This design was run with modified .lib files in place of the original ASAP7 PDK's. Gate delays, capacitances and power were changed (see the excerpt below), so these are not the results of the original ASAP7. The PDK's .lef, .gds and wire RC files are unchanged.

**config.mk**
```make
export PLATFORM = asap7
export DESIGN_NAME = bus_sequencer
export DESIGN_NICKNAME = d
export VERILOG_FILES = /design/src/rtl/bus_sequencer.sv
export SDC_FILE = /design/constraint.sdc
export NUM_CORES = 1
export LEC_CHECK = 0
export ABC_CLOCK_PERIOD_IN_PS = 194
export BUFFER_PORTS_ARGS = -buffer_cell BUFx3_ASAP7_75t_R
export CAP_MARGIN = 30
export CORE_MARGIN = 1
export CORE_UTILIZATION = 51
export CORNER = TC
export CTS_BUF_LIST = BUFx8_ASAP7_75t_R BUFx16f_ASAP7_75t_R
export DETAILED_ROUTE_END_ITERATION = 7
export PLACE_DENSITY_LB_ADDON = 0.12
export SYNTH_ARGS = -nofsm -noshare
export SYNTH_HDL_FRONTEND = slang
export SYNTH_SLANG_ARGS = --single-unit
export TC_NLDM_LIB_FILES = /design/modified/asap7sc7p5t_AO_RVT_TT_nldm_211120.lib /design/modified/asap7sc7p5t_INVBUF_RVT_TT_nldm_220122.lib /design/modified/asap7sc7p5t_OA_RVT_TT_nldm_211120.lib /design/modified/asap7sc7p5t_SIMPLE_RVT_TT_nldm_211120.lib /design/modified/asap7sc7p5t_SEQ_RVT_TT_nldm_220123.lib
export TNS_END_PERCENT = 50
```
**constraint.sdc**
```tcl
# times in ps, capacitances in fF
create_clock -name clk16_i -period 194 [get_ports clk16_i]
set_input_delay 29.1 -clock clk16_i [delete_from_list [all_inputs] [get_ports clk16_i]]
set_output_delay 29.1 -clock clk16_i [all_outputs]
set_load 5 [all_outputs]
```
**src/rtl/bus_sequencer.sv**
```systemverilog
// Fixed-slot scheduler for the shared RAM/ROM bus: a 16-cycle period split into
// VRAM, VROM, MCU and CPU slots, with every enable registered from the next cycle count.
module bus_sequencer (
    input  logic clk16_i,
    input  logic reset_i,
    input  logic cpu_rw_ni,
    input  logic mcu_req_i,
    input  logic mcu_wr_i,
    output logic mcu_grant_o,
    output logic mcu_done_o,
    output logic vram_en_o,
    output logic vrom_en_o,
    output logic cpu_en_o,
    output logic cpu_clk_o,
    output logic cclk_en_o,
    output logic setup_en_o,
    output logic strobe_en_o,
    output logic ram_we_o
);

    localparam int unsigned CYC_W = 4;
    localparam int unsigned SLOT_W = 2;

    localparam logic [CYC_W-1:0] CYC_LAST      = CYC_W'(15);
    localparam logic [CYC_W-1:0] CYC_MCU_GRANT = CYC_W'(8);
    localparam logic [CYC_W-1:0] CYC_MCU_WE    = CYC_W'(10);
    localparam logic [CYC_W-1:0] CYC_MCU_DONE  = CYC_W'(11);
    localparam logic [CYC_W-1:0] CYC_CPU_WE    = CYC_W'(14);

    localparam logic [SLOT_W-1:0] SLOT_VRAM = SLOT_W'(0);
    localparam logic [SLOT_W-1:0] SLOT_VROM = SLOT_W'(1);
    localparam logic [SLOT_W-1:0] SLOT_MCU  = SLOT_W'(2);

    localparam logic [1:0] OFS_SETUP  = 2'd0;
    localparam logic [1:0] OFS_STROBE = 2'd2;

    logic [CYC_W-1:0]  cycle_q;
    logic [CYC_W-1:0]  cycle_d;
    logic [SLOT_W-1:0] slot_d;
    logic [1:0]        ofs_d;
    logic              mcu_wr_q;
    logic              mcu_wr_d;
    logic              grant_d;
    logic              slot_live_d;
    logic              ram_we_d;

    // Next-cycle decode; all registered outputs are derived from cycle_d.
    always_comb begin
        cycle_d     = cycle_q + CYC_W'(1);
        slot_d      = cycle_d[CYC_W-1:2];
        ofs_d       = cycle_d[1:0];
        grant_d     = 1'b0;
        mcu_wr_d    = mcu_wr_q;
        ram_we_d    = 1'b0;

        if (cycle_d == CYC_MCU_GRANT) begin
            grant_d  = mcu_req_i;
            mcu_wr_d = mcu_wr_i;
        end else if (slot_d == SLOT_MCU) begin
            grant_d = mcu_grant_o;
        end

        // An ungranted MCU slot is idle: no setup, strobe or write.
        slot_live_d = (slot_d != SLOT_MCU) || grant_d;

        if (cycle_d == CYC_CPU_WE) begin
            ram_we_d = ~cpu_rw_ni;
        end else if (cycle_d == CYC_MCU_WE) begin
            ram_we_d = grant_d & mcu_wr_d;
        end
    end

    always_ff @(posedge clk16_i) begin
        if (reset_i) begin
            cycle_q     <= CYC_LAST;
            mcu_wr_q    <= 1'b0;
            mcu_grant_o <= 1'b0;
            mcu_done_o  <= 1'b0;
            vram_en_o   <= 1'b0;
            vrom_en_o   <= 1'b0;
            cpu_en_o    <= 1'b0;
            cpu_clk_o   <= 1'b0;
            cclk_en_o   <= 1'b0;
            setup_en_o  <= 1'b0;
            strobe_en_o <= 1'b0;
            ram_we_o    <= 1'b0;
        end else begin
            cycle_q     <= cycle_d;
            mcu_wr_q    <= mcu_wr_d;
            mcu_grant_o <= grant_d;
            mcu_done_o  <= grant_d && (cycle_d == CYC_MCU_DONE);
            vram_en_o   <= (slot_d == SLOT_VRAM);
            vrom_en_o   <= (slot_d == SLOT_VROM);
            cpu_en_o    <= (cycle_d == CYC_LAST);
            cpu_clk_o   <= cycle_d[CYC_W-1];
            cclk_en_o   <= (cycle_d == CYC_LAST);
            setup_en_o  <= slot_live_d && (ofs_d == OFS_SETUP);
            strobe_en_o <= slot_live_d && (ofs_d == OFS_STROBE);
            ram_we_o    <= ram_we_d;
        end
    end

endmodule
```
**asap7_excerpts/config.mk**
```make
# From asap7/config.mk (excerpt)
# A value set with ?= is a default, which the design's own settings replace.
export DONT_USE_CELLS          = *x1p*_ASAP7* *xp*_ASAP7*
export DONT_USE_CELLS          += SDF* ICG*
export IO_PLACER_H             ?= M4
export IO_PLACER_V             ?= M5
export PLACE_DENSITY ?= 0.60
export MIN_ROUTING_LAYER       ?= M2
export MIN_CLK_ROUTING_LAYER   ?= M4
export MAX_ROUTING_LAYER       ?= M7
```
**asap7_excerpts/tech.lef**
```lef
# From asap7/lef/asap7_tech_1x_201209.lef (excerpt)
LAYER M1
  TYPE ROUTING ;
  DIRECTION VERTICAL ;
  PITCH 0.036 ;
  WIDTH 0.018 ;
END M1
LAYER M2
  TYPE ROUTING ;
  DIRECTION HORIZONTAL ;
  WIDTH 0.018 ;
  PITCH 0.045 0.036 ;
END M2
LAYER M3
  TYPE ROUTING ;
  DIRECTION VERTICAL ;
  PITCH 0.036 ;
  WIDTH 0.018 ;
END M3
LAYER M4
  TYPE ROUTING ;
  DIRECTION HORIZONTAL ;
  PITCH 0.048 ;
  WIDTH 0.024 ;
END M4
LAYER M5
  TYPE ROUTING ;
  DIRECTION VERTICAL ;
  PITCH 0.048 ;
  WIDTH 0.024 ;
END M5
LAYER M6
  TYPE ROUTING ;
  DIRECTION HORIZONTAL ;
  PITCH 0.064 ;
  WIDTH 0.032 ;
END M6
LAYER M7
  TYPE ROUTING ;
  DIRECTION VERTICAL ;
  PITCH 0.064 ;
  WIDTH 0.032 ;
  TYPE ROUTING ;
  DIRECTION VERTICAL ;
END M7
# From asap7/lef/asap7sc7p5t_28_R_1x_220121a.lef (excerpt)
SITE asap7sc7p5t
  CLASS CORE ;
  SIZE 0.054 BY 0.270 ;
END asap7sc7p5t
```
**asap7_excerpts/setRC.tcl**
```tcl
# From asap7/setRC.tcl (excerpt)
# Resistance in kohm and capacitance in fF, per um of wire. Final timing uses extracted values instead.
set_layer_rc -layer M2 -resistance 4.62311E-02 -capacitance 1.84542E-01
set_layer_rc -layer M3 -resistance 3.63251E-02 -capacitance 1.53955E-01
set_layer_rc -layer M4 -resistance 2.03083E-02 -capacitance 1.89434E-01
set_layer_rc -layer M5 -resistance 1.93005E-02 -capacitance 1.71593E-01
set_layer_rc -layer M6 -resistance 1.18619E-02 -capacitance 1.76146E-01
set_layer_rc -layer M7 -resistance 1.25311E-02 -capacitance 1.47030E-01
set_wire_rc -signal -resistance 3.23151E-02 -capacitance 1.73323E-01
set_wire_rc -clock -resistance 5.13971E-02 -capacitance 1.44549E-01
```
**asap7_excerpts/modified/cells.lib**
```liberty
/* Modified .lib (not the original ASAP7 values) */
/* Excerpt of the modified library that the flow read. Cells: for some kinds of gate, the type with
   the most total area after synthesis of the first run. It also covers part of the worst setup path
   after synthesis of the first run. Delay tables are given for some arcs of that path, cut to the
   rows and columns near its slews and loads. Where several tables fit an arc's edges, the slowest
   sets its delay; tables that set no delay on this path are left out. The other tables are samples,
   cut to their first index points. Units and nominal conditions, the same in each file, are given
   once. Other cells, attributes and tables are omitted. */
/* /design/modified/asap7sc7p5t_INVBUF_RVT_TT_nldm_220122.lib (modified) */
library (asap7sc7p5t_INVBUF_RVT_TT_nldm_211120) {
  delay_model : table_lookup;
  capacitive_load_unit (1,ff);
  leakage_power_unit : "1pW";
  time_unit : "1ps";
  voltage_unit : "1V";
  input_threshold_pct_fall : 50;
  input_threshold_pct_rise : 50;
  nom_voltage : 0.7;
  output_threshold_pct_fall : 50;
  output_threshold_pct_rise : 50;
  slew_lower_threshold_pct_fall : 10;
  slew_lower_threshold_pct_rise : 10;
  slew_upper_threshold_pct_fall : 90;
  slew_upper_threshold_pct_rise : 90;
  lu_table_template (delay_template_7x7_x1) {
    variable_1 : input_net_transition;
    variable_2 : total_output_net_capacitance;
  }
  power_lut_template (power_template_7x7_x1) {
    variable_1 : input_transition_time;
    variable_2 : total_output_net_capacitance;
  }
  cell (BUFx6f_ASAP7_75t_R) {
    area : 0.1458;
    leakage_power () {
      value : 163.709;
    }
    pin (Y) {
      direction : output;
      function : "A";
      timing () {
        related_pin : "A";
        timing_sense : positive_unate;
        timing_type : combinational;
        cell_rise (delay_template_7x7_x1) {
          index_1 ("5, 10");
          index_2 ("2.88, 5.76");
          values ( \
            "10.8698, 12.6617", \
            "12.1507, 13.9389" \
          );
        }
      }
      internal_power () {
        related_pin : "A";
        rise_power (power_template_7x7_x1) {
          index_1 ("5, 10");
          index_2 ("2.88, 5.76");
          values ( \
            "0.345496, 0.361147", \
            "0.338384, 0.35291" \
          );
        }
      }
    }
    pin (A) {
      direction : input;
      capacitance : 0.878095;
      rise_capacitance : 0.877234;
      fall_capacitance : 0.878095;
    }
  }
  cell (INVx1_ASAP7_75t_R) {
    area : 0.04374;
    leakage_power () {
      value : 20.9751;
    }
    pin (Y) {
      direction : output;
      function : "!A";
      timing () {
        related_pin : "A";
        timing_sense : negative_unate;
        timing_type : combinational;
        cell_rise (delay_template_7x7_x1) {
          index_1 ("5, 10, 20");
          index_2 ("0.72, 1.44");
          values ( \
            "5.18036, 7.38094", \
            "6.52452, 8.71193", \
            "8.6949, 11.4514" \
          );
        }
      }
      internal_power () {
        related_pin : "A";
        rise_power (power_template_7x7_x1) {
          index_1 ("5, 10");
          index_2 ("0.72, 1.44");
          values ( \
            "0.115497, 0.118519", \
            "0.110425, 0.113276" \
          );
        }
      }
    }
    pin (A) {
      direction : input;
      capacitance : 0.489743;
      rise_capacitance : 0.489743;
      fall_capacitance : 0.489521;
    }
  }
}
/* /design/modified/asap7sc7p5t_OA_RVT_TT_nldm_211120.lib (modified) */
library (asap7sc7p5t_OA_RVT_TT_nldm_211120) {
  lu_table_template (delay_template_7x7_x1) {
    variable_1 : input_net_transition;
    variable_2 : total_output_net_capacitance;
  }
  cell (OA21x2_ASAP7_75t_R) {
    area : 0.10206;
    pin (Y) {
      direction : output;
      function : "(A1 * B) + (A2 * B)";
      timing () {
        related_pin : "B";
        timing_sense : positive_unate;
        timing_type : combinational;
        when : "(A1 * !A2)";
        cell_fall (delay_template_7x7_x1) {
          index_1 ("5, 10, 20");
          index_2 ("1.44, 2.88, 5.76");
          values ( \
            "13.1889, 15.5193, 19.5393", \
            "14.5939, 16.9221, 20.9412", \
            "17.3999, 19.7281, 23.7629" \
          );
        }
      }
    }
    pin (A1) {
      direction : input;
      capacitance : 0.443747;
      rise_capacitance : 0.437716;
      fall_capacitance : 0.443747;
    }
    pin (A2) {
      direction : input;
      capacitance : 0.467913;
      rise_capacitance : 0.467139;
      fall_capacitance : 0.467913;
    }
    pin (B) {
      direction : input;
      capacitance : 0.458123;
      rise_capacitance : 0.458123;
      fall_capacitance : 0.452089;
    }
  }
  cell (OAI21x1_ASAP7_75t_R) {
    area : 0.11664;
    leakage_power () {
      value : 65.84;
    }
    pin (Y) {
      direction : output;
      function : "(!A1 * !A2) + (!B)";
      timing () {
        related_pin : "A1";
        timing_sense : negative_unate;
        timing_type : combinational;
        cell_rise (delay_template_7x7_x1) {
          index_1 ("10, 20, 40");
          index_2 ("0.72, 1.44, 2.88");
          values ( \
            "9.24191, 11.4871, 15.9264", \
            "11.6963, 14.0579, 18.5128", \
            "15.2046, 18.3218, 23.6278" \
          );
        }
      }
    }
    pin (A1) {
      direction : input;
      capacitance : 0.88992;
      rise_capacitance : 0.88992;
      fall_capacitance : 0.87764;
    }
    pin (A2) {
      direction : input;
      capacitance : 0.761998;
      rise_capacitance : 0.761998;
      fall_capacitance : 0.761938;
    }
    pin (B) {
      direction : input;
      capacitance : 1.00055;
      rise_capacitance : 0.99884;
      fall_capacitance : 1.00055;
    }
  }
}
/* /design/modified/asap7sc7p5t_SIMPLE_RVT_TT_nldm_211120.lib (modified) */
library (asap7sc7p5t_SIMPLE_RVT_TT_nldm_211120) {
  lu_table_template (delay_template_7x7_x1) {
    variable_1 : input_net_transition;
    variable_2 : total_output_net_capacitance;
  }
  cell (AND3x1_ASAP7_75t_R) {
    area : 0.08748;
    leakage_power () {
      value : 65.494;
    }
    pin (Y) {
      direction : output;
      function : "(A * B * C)";
      timing () {
        related_pin : "A";
        timing_sense : positive_unate;
        timing_type : combinational;
        cell_rise (delay_template_7x7_x1) {
          index_1 ("5, 10");
          index_2 ("0.72, 1.44");
          values ( \
            "16.2084, 19.0073", \
            "17.1673, 20.0012" \
          );
        }
      }
    }
    pin (A) {
      direction : input;
      capacitance : 0.607448;
      rise_capacitance : 0.606775;
      fall_capacitance : 0.607448;
    }
    pin (B) {
      direction : input;
      capacitance : 0.569605;
      rise_capacitance : 0.569605;
      fall_capacitance : 0.557334;
    }
    pin (C) {
      direction : input;
      capacitance : 0.568859;
      rise_capacitance : 0.568859;
      fall_capacitance : 0.555455;
    }
  }
  cell (NAND2x1_ASAP7_75t_R) {
    area : 0.08748;
    leakage_power () {
      value : 47.4425;
    }
    pin (Y) {
      direction : output;
      function : "(!A) + (!B)";
      timing () {
        related_pin : "A";
        timing_sense : negative_unate;
        timing_type : combinational;
        cell_rise (delay_template_7x7_x1) {
          index_1 ("5, 10, 20");
          index_2 ("0.72, 1.44, 2.88");
          values ( \
            "8.71676, 11.2067, 16.0632", \
            "10.1577, 12.7294, 17.5696", \
            "13.2306, 15.7538, 20.654" \
          );
        }
      }
    }
    pin (A) {
      direction : input;
      capacitance : 0.861459;
      rise_capacitance : 0.861459;
      fall_capacitance : 0.829955;
    }
    pin (B) {
      direction : input;
      capacitance : 0.861588;
      rise_capacitance : 0.860293;
      fall_capacitance : 0.861588;
    }
  }
  cell (NOR2x2_ASAP7_75t_R) {
    area : 0.1458;
    leakage_power () {
      value : 78.7805;
    }
    pin (Y) {
      direction : output;
      function : "(!A * !B)";
      timing () {
        related_pin : "A";
        timing_sense : negative_unate;
        timing_type : combinational;
        cell_fall (delay_template_7x7_x1) {
          index_1 ("20, 40, 80");
          index_2 ("2.88, 5.76");
          values ( \
            "14.4549, 18.7136", \
            "19.2811, 24.6345", \
            "25.7515, 33.2075" \
          );
        }
      }
    }
    pin (A) {
      direction : input;
      capacitance : 1.81494;
      rise_capacitance : 1.75088;
      fall_capacitance : 1.81494;
    }
    pin (B) {
      direction : input;
      capacitance : 1.92778;
      rise_capacitance : 1.92778;
      fall_capacitance : 1.92091;
    }
  }
  cell (OR3x1_ASAP7_75t_R) {
    area : 0.08748;
    leakage_power () {
      value : 42.4782;
    }
    pin (Y) {
      direction : output;
      function : "(A) + (B) + (C)";
    }
    pin (A) {
      direction : input;
      capacitance : 0.479122;
      rise_capacitance : 0.479122;
      fall_capacitance : 0.477424;
    }
    pin (B) {
      direction : input;
      capacitance : 0.44798;
      rise_capacitance : 0.438812;
      fall_capacitance : 0.44798;
    }
    pin (C) {
      direction : input;
      capacitance : 0.448212;
      rise_capacitance : 0.438188;
      fall_capacitance : 0.448212;
    }
  }
  cell (OR4x1_ASAP7_75t_R) {
    area : 0.10206;
    pin (Y) {
      direction : output;
      function : "(A) + (B) + (C) + (D)";
      timing () {
        related_pin : "D";
        timing_sense : positive_unate;
        timing_type : combinational;
        cell_fall (delay_template_7x7_x1) {
          index_1 ("20, 40");
          index_2 ("0.72, 1.44, 2.88");
          values ( \
            "27.2888, 30.1034, 34.6555", \
            "29.6432, 32.4496, 36.9786" \
          );
        }
      }
    }
    pin (A) {
      direction : input;
      capacitance : 0.482902;
      rise_capacitance : 0.482902;
      fall_capacitance : 0.479923;
    }
    pin (B) {
      direction : input;
      capacitance : 0.447003;
      rise_capacitance : 0.43827;
      fall_capacitance : 0.447003;
    }
    pin (C) {
      direction : input;
      capacitance : 0.443699;
      rise_capacitance : 0.434993;
      fall_capacitance : 0.443699;
    }
    pin (D) {
      direction : input;
      capacitance : 0.459458;
      rise_capacitance : 0.449382;
      fall_capacitance : 0.459458;
    }
  }
  cell (XNOR2x1_ASAP7_75t_R) {
    area : 0.17496;
    leakage_power () {
      value : 116.174;
    }
    pin (Y) {
      direction : output;
      function : "(A * B) + (!A * !B)";
      timing () {
        related_pin : "A";
        timing_sense : positive_unate;
        timing_type : combinational;
        when : "B";
        cell_rise (delay_template_7x7_x1) {
          index_1 ("5, 10");
          index_2 ("0.72, 1.44, 2.88");
          values ( \
            "18.1073, 20.1486, 23.4057", \
            "19.4558, 21.4073, 24.7393" \
          );
        }
      }
    }
    pin (A) {
      direction : input;
      capacitance : 1.26123;
      rise_capacitance : 1.23368;
      fall_capacitance : 1.26123;
    }
    pin (B) {
      direction : input;
      capacitance : 1.25857;
      rise_capacitance : 1.24952;
      fall_capacitance : 1.25857;
    }
  }
}
/* /design/modified/asap7sc7p5t_SEQ_RVT_TT_nldm_220123.lib (modified) */
library (asap7sc7p5t_SEQ_RVT_TT_nldm_220123) {
  lu_table_template (delay_template_7x7) {
    variable_1 : input_net_transition;
    variable_2 : total_output_net_capacitance;
  }
  power_lut_template (passive_power_template_7x1) {
    variable_1 : input_transition_time;
  }
  cell (DFFHQNx1_ASAP7_75t_R) {
    area : 0.2916;
    leakage_power () {
      value : 124.058;
    }
    pin (QN) {
      direction : output;
      function : "IQN";
      timing () {
        related_pin : "CLK";
        timing_sense : non_unate;
        timing_type : rising_edge;
        cell_rise (delay_template_7x7) {
          index_1 ("5, 10");
          index_2 ("2.88, 5.76");
          values ( \
            "62.0827, 75.9226", \
            "63.8849, 77.7229" \
          );
        }
      }
    }
    pin (CLK) {
      direction : input;
      capacitance : 0.351305;
      rise_capacitance : 0.351106;
      fall_capacitance : 0.351305;
      internal_power () {
        when : "(!D * !QN)";
        fall_power (passive_power_template_7x1) {
          index_1 ("5, 10, 20");
          values ( \
            "0.332825, 0.330835, 0.327413" \
          );
        }
      }
    }
    pin (D) {
      direction : input;
      capacitance : 0.413528;
      rise_capacitance : 0.413528;
      fall_capacitance : 0.411222;
    }
    ff (IQN,IQNN) {
      clocked_on : "CLK";
      next_state : "!D";
    }
  }
}
```
(results with the modified .lib)
# Cells and area after synthesis of the first run, for the excerpt's cell types
# synth_cell_usage
cell_type,count,total_area_um2
DFFHQNx1,14,4.082
INVx1,16,0.700
BUFx6f,3,0.437
NOR2x2,3,0.437
OR3x1,5,0.437
XNOR2x1,2,0.350
AND3x1,3,0.262
OAI21x1,2,0.233
OR4x1,2,0.204
NAND2x1,2,0.175
OA21x2,1,0.102
types not in the excerpt (9),11,1.050
total,64,8.471

# Worst setup path after synthesis of the first run, arc by arc
# No wires, ideal clock.
# synth_launch
path_type,register to register
launch_clk_at_ps,0.0
# synth_arcs
cell_type,pins,edges,input_slew_ps,fanout,output_load_fF,arc_delay_ps
DFFHQNx1,CLK -> QN,rise -> rise,0.0,6,4.10,66.2
NOR2x2,A -> Y,rise -> fall,49.1,4,3.15,21.3
OR4x1,D -> Y,fall -> fall,21.9,2,1.01,28.6
OA21x2,B -> Y,fall -> fall,11.3,3,4.72,19.9
OAI21x1,A1 -> Y,fall -> rise,17.3,1,0.41,10.0
# synth_path_end
arrival_ps,146.0
required_ps,173.0
path_slack_ps,27.1

(results with the modified .lib)
==> results of run 1 <==
flip-flops by register name (all words and copies together) (netlist names):
name	flops
cclk_en_o	1
cpu_clk_o	1
cycle_q	4
mcu_done_o	1
mcu_grant_o	1
mcu_wr_q	1
ram_we_o	1
setup_en_o	1
strobe_en_o	1
vram_en_o	1
vrom_en_o	1
worst max-delay path, cell delays in order, from the launching register on:
cell and delay (ps):
DFFHQNx1 72, NOR2x2 23, OR4x1 29, OA21x2 20, OAI21x1 11
synth_stat cells:
master,instances
OR4x1,2
NOR2x1,2
OA21x2,1
OR2x2,1
INVx2,1
OR5x1,1
NOR3x1,1
NOR2x2,3
OR3x1,5
OA211x2,1
BUFx2,1
BUFx6f,3
AND2x2,2
NAND2x1,2
BUFx3,1
INVx1,16
OAI21x1,2
AND3x1,3
XNOR2x1,2
DFFHQNx1,14
area by class of cell:
| type | instances | share of cell area |
|---|---|---|
| clock buffer | 3 | 0.0495 |
| timing repair buffer | 16 | 0.132 |
| multi-input combinational | 28 | 0.286 |
| tap | 28 | 0.0769 |
| sequential | 14 | 0.385 |
| inverter | 17 | 0.0714 |
cell families after synthesis:
kind of cell | synth area share
flip-flops | 0.482
AO/OA/AOI/OAI | 0.0534
XOR/XNOR | 0.0413
AND/OR/NAND/NOR | 0.263
buffers and inverters | 0.160
metal layers:
metal  track usage  up-vias
M5          0.0255        0
M7               0        -
M6               0        0
M2          0.0796      233
M4          0.0283        9
M1               -      216
M3          0.0834       26
final timing paths:
path,end,cells after the start
max,ram_we_o,4
min reg2reg,ram_we_o,2
max reg2reg,ram_we_o,4
min,mcu_grant_o,2
stage by stage:
step	area, um2	hold WS [ps]	setup WS (ps)	utilization
3_5_place_dp	10.1	41.8	21.1	0.668
3_3_place_gp	10.1	41.7	23.9	0.668
6_report	10.6	9.78	23.6	0.703
2_1_floorplan	8.47	35.0	27.1	-
4_1_cts	10.6	9.27	24.4	0.703
5_1_grt	10.6	9.60	20.1	0.703
power by group:
| part | internal (uW) | switching, uW | leakage, uW |
|---|---|---|---|
| sequential | 58.2 | 4.83 | 0.00169 |
| clock | 36.2 | 20.6 | 0.000286 |
| combinational | 17.8 | 28.3 | 0.00244 |
==> out/qor.txt, run 1 <==
Slew Limit Fails = 0
r2r setup slk = 24 ps
area occupied by multi-input gates = 3.03 um2
Final #Nets = 85
Final Cycle Share = 0.878
top post-synthesis cells by area = DFFHQNx1 48%, INVx1 8.3%, BUFx6f 5.2%
total wire length = 112 um
clock-pin slew on the worst setup and hold paths = 8 ps
Yosys reg bits = 14
M2 wire length = 40 um
share of cells above drive strength 1 = 0.359
row cnt = 14
drt drc = 0
H-tree levels = 1
Post-Synthesis Cells = 64
library cells used by synthesis = 20
R2R Path Start = cycle_q[0]
min Tclk post-route = 170 ps
CTS Buf Count = 3
Initial Utilization = 0.561
Synth Warn # = 1
max layer used = M5
via count = 484
global-route wire length before repair = 200 um
CP Max Fanout = 6
area grow syn2layout = 25.3%
Clk Tree Root Cell = BUFx8
# Post-CTS Setup Buffers = 0
Clock Path Buffers = 2
CP required = 211 ps
Die Area = 36.9 um2
Post-Layout Cell Count = 106
PwrDens = 15600 nW/um2
largest net degree at the start of global routing = 8
Hold Buf Count CTS = 0
Port Buffer Count = 14
hold wc startpoint = reset_i
routed vias/inst = 4.57
placed instance count = 103
clock sinks = 14
first drt pass iteration count = 1
diode count = 0
startpoint types = flop
Max Cap Viol = 0
area leader, netlist = DFFHQNx1
Syn Area/Cell = 0.132 um2
Tot Pwr = 166 uW
status = complete, no violations
Peak VDD IR = 3.87 mV
Seq/Total Area, Yosys = 0.482
setup TNS = 0 ps
M4 WL = 14 um
Relative slew margins = 0.819
Peak Freq = 5.87 GHz
vias in the first global route = 521
IO Pins = 15
worst setup path startpoint = cycle_q[0]
Slew @ Worst Pin = 57.8 ps
wire length per cell = 1.06 um
FF+latch area = 4.08 um2
gr ovfl total = 0
CP Data Arrival Time = 187 ps
syn nets = 69
Worst-Skew Late Latency = 30 ps
TritonCTS clock tree = done
mapped cell area = 8.47 um2
endpoints failing hold = 0
min-delay worst type = in2reg
Core Footprint = 15.1 um2
most frequent cells in the layout = 16 x INVx1, 16 x BUFx3, 14 x DFFHQNx1
drt first-iter violations = 0
fillcell total = 75
M3 wire len = 51 um
placer congestion estimate = 0.484
clock skew = 0.616 ps
Setup CP Type = reg2reg
All-Layer GR Usage = 0.0438
hpwl dp = 89.9 um
top-area cell type share of the netlist area = 0.482
Die X = 6.08 um
post-CTS resize count = 0
static leakage = 0.00441 uW
Die Y = 6.08 um
RSZ-0062 raised after global routing = false
Detail Route Antenna Nets = 0
Finish-stage setup viols = 0
Setup crit end kind = flop
Power figures use the tool's default switching activity.
==> run 2, diff against run 1 <==
Settings changed: ABC_CLOCK_PERIOD_IN_PS 194 to 170.
Clock period 194 ps to 170 ps, I/O delays scaled along.
(results with the modified .lib)
==> out/qor.txt, run 2 (same netlist as run 1, synthesis figures left out) <==
global-route wire length before repair = 202 um (+1.0%)
post-CTS resize count = 0 (unchanged)
FF+latch area = 4.08 um2 (unchanged)
grt M4 use = 0.0283 (unchanged)
Sw Ratio = 0.326 (+0.00261)
Clk Tree Root Cell = BUFx8
vias in the first global route = 492 (-5.6%)
Final Cycle Share = 0.928 (+0.0496)
Biggest register = cycle_q
min Tclk post-route = 158 ps (-12.6 ps)
total wire length = 116 um (+3.6%)
# Post-CTS Setup Buffers = 0 (unchanged)
Tot Pwr = 192 uW (+16%)
Max Cap Viol = 0 (unchanged)
share of cells above drive strength 1 = 0.383 (+0.0237)
Slew Limit Fails = 0 (unchanged)
min-delay worst type = in2reg
setup TNS = 0 ps (unchanged)
area occupied by multi-input gates = 3.03 um2 (unchanged)
M4 WL = 16 um (+14%)
Core Footprint = 15.1 um2 (unchanged)
All-Layer GR Usage = 0.0446 (+0.000798)
Die Y = 6.08 um (unchanged)
Peak Freq = 6.34 GHz (+8.0%)
routed vias/inst = 4.83 (+5.9%)
H-tree levels = 1 (unchanged)
status = complete, no violations
first drt pass iteration count = 1 (unchanged)
hpwl dp = 94.5 um (+5.1%)
busiest grt layer = M2
clock sinks = 14 (unchanged)
M3 wire len = 51 um (unchanged)
CP Data Arrival Time = 174 ps (-13 ps)
largest net degree at the start of global routing = 8 (unchanged)
final setup margin = 12.3 ps (-11.4 ps)
Global Route M3 Usage = 0.0762 (-0.00725)
Detail Route Antenna Nets = 0 (unchanged)
PwrDens = 17700 nW/um2 (+13%)
Setup crit end kind = flop
clock skew = 0.737 ps (+0.121 ps)
CP required = 186 ps (-25 ps)
Relative slew margins = 0.860 (+0.0402)
TritonCTS clock tree = done
row cnt = 14 (unchanged)
power share of the clock group = 0.342 (about the same)
static leakage = 0.00455 uW (+3.0%)
Cell Area, Placed = 10.4 um2 (+2.6%)
IO Pins = 15 (unchanged)
Die Area = 36.9 um2 (unchanged)
Setup CP Type = reg2reg
wire length per cell = 1.06 um (+0.72%)
endpoints failing hold = 0 (unchanged)
M2 Usage GRT = 0.0921 (+0.0124)
placer congestion estimate = 0.503 (+3.9%)
Slew @ Worst Pin = 44.9 ps (-12.9 ps)
diode count = 0 (unchanged)
RSZ-0062 raised after global routing = false
Comb pwr share = 0.288 (+0.010)
M2 wire length = 43 um (+7.5%)
most frequent cells in the layout = 19 x BUFx3, 16 x INVx1, 14 x DFFHQNx1
Die X = 6.08 um (unchanged)
CP Max Fanout = 4 (-2)
drt drc = 0 (unchanged)
Peak VDD IR = 5.72 mV (+48%)
area grow syn2layout = 28.4%
internal power = 130 uW (+16%)
drt first-iter violations = 0 (unchanged)
Finish-stage setup viols = 0 (unchanged)
Initial Utilization = 0.561 (unchanged)
commonest non-fill, non-tap cell in the layout = BUFx3
CTS Buf Count = 3 (unchanged)
max FFs per register = 4 (unchanged)
Clock Path Buffers = 2 (unchanged)
Post-Layout Inst Area = 10.9 um2 (+2.5%)
Psw = 62.7 uW (+17%)
register share of total power = 0.371 (-0.009)
fillcell total = 84 (+12%)
Final #Nets = 88 (+3.5%)
gr ovfl total = 0 (unchanged)
startpoint types = flop
via count = 527 (+8.9%)
clock-pin slew on the worst setup and hold paths = 8 ps (about the same)
DP Worst Slack = 8.32 ps (-12.8 ps)
Worst-Skew Late Latency = 30 ps (about the same)
Post-Route Utilization = 0.720 (+0.0174)
Hold Buf Count CTS = 0 (unchanged)
Port Buffer Count = 14 (unchanged)
==> run 2: cell count changes in the layout (fill, tap and decap cells not counted) <==
| cell | before | now |
|---|---|---|
| BUFx3 | 16 | 19 |
==> run 2: power groups by stage <==
stage | combinational (uW) | sequential, uW | clock, uW
floorplan | 42.8 | 73.4 | 0
global placement | 54.8 | 72.2 | 0
detailed placement | 55.1 | 72.4 | 0
CTS | 55.6 | 71.3 | 65.1
global route | 58.2 | 71.7 | 68.1
finish | 55.3 | 71.3 | 65.7
==> run 2: layer usage <==
metal	up-vias	part of all wire
M3	33	0.44
M2	261	0.37
M6	0	0
M5	0	0.043
M4	9	0.14
M1	224	-
M7	-	0
==> run 2: metrics by stage <==
stage | hold WS (ps) | cells
global placement | 38.0 | 106
CTS | 5.54 | 109
finish | 5.48 | 109
floorplan | 31.4 | 64
detailed placement | 38.0 | 106
global route | 6.06 | 109
==> run 2: critical path, cell delays in order (launching register included) <==
cell      delay (ps)
DFFHQNx1          65
BUFx3             22
OR3x1             21
XNOR2x1           24
NAND2x1           10
==> run 2: layout make-up <==
cell class                      instances  area share
Inverter                               17      0.0697
Sequential cell                        14       0.375
Multi-Input combinational cell         28       0.279
Tap cell                               28      0.0751
Clock buffer                            3      0.0483
Timing Repair Buffer                   19       0.153
==> run 2: final timing paths <==
path                   start  cells past startpoint  slack, ps     endpoint
setup / recovery  cycle_q[1]                      4         12   cycle_q[3]
hold / removal       reset_i                      2          5  mcu_grant_o
setup reg to reg  cycle_q[1]                      4         12   cycle_q[3]
hold reg to reg     mcu_wr_q                      2         61     ram_we_o
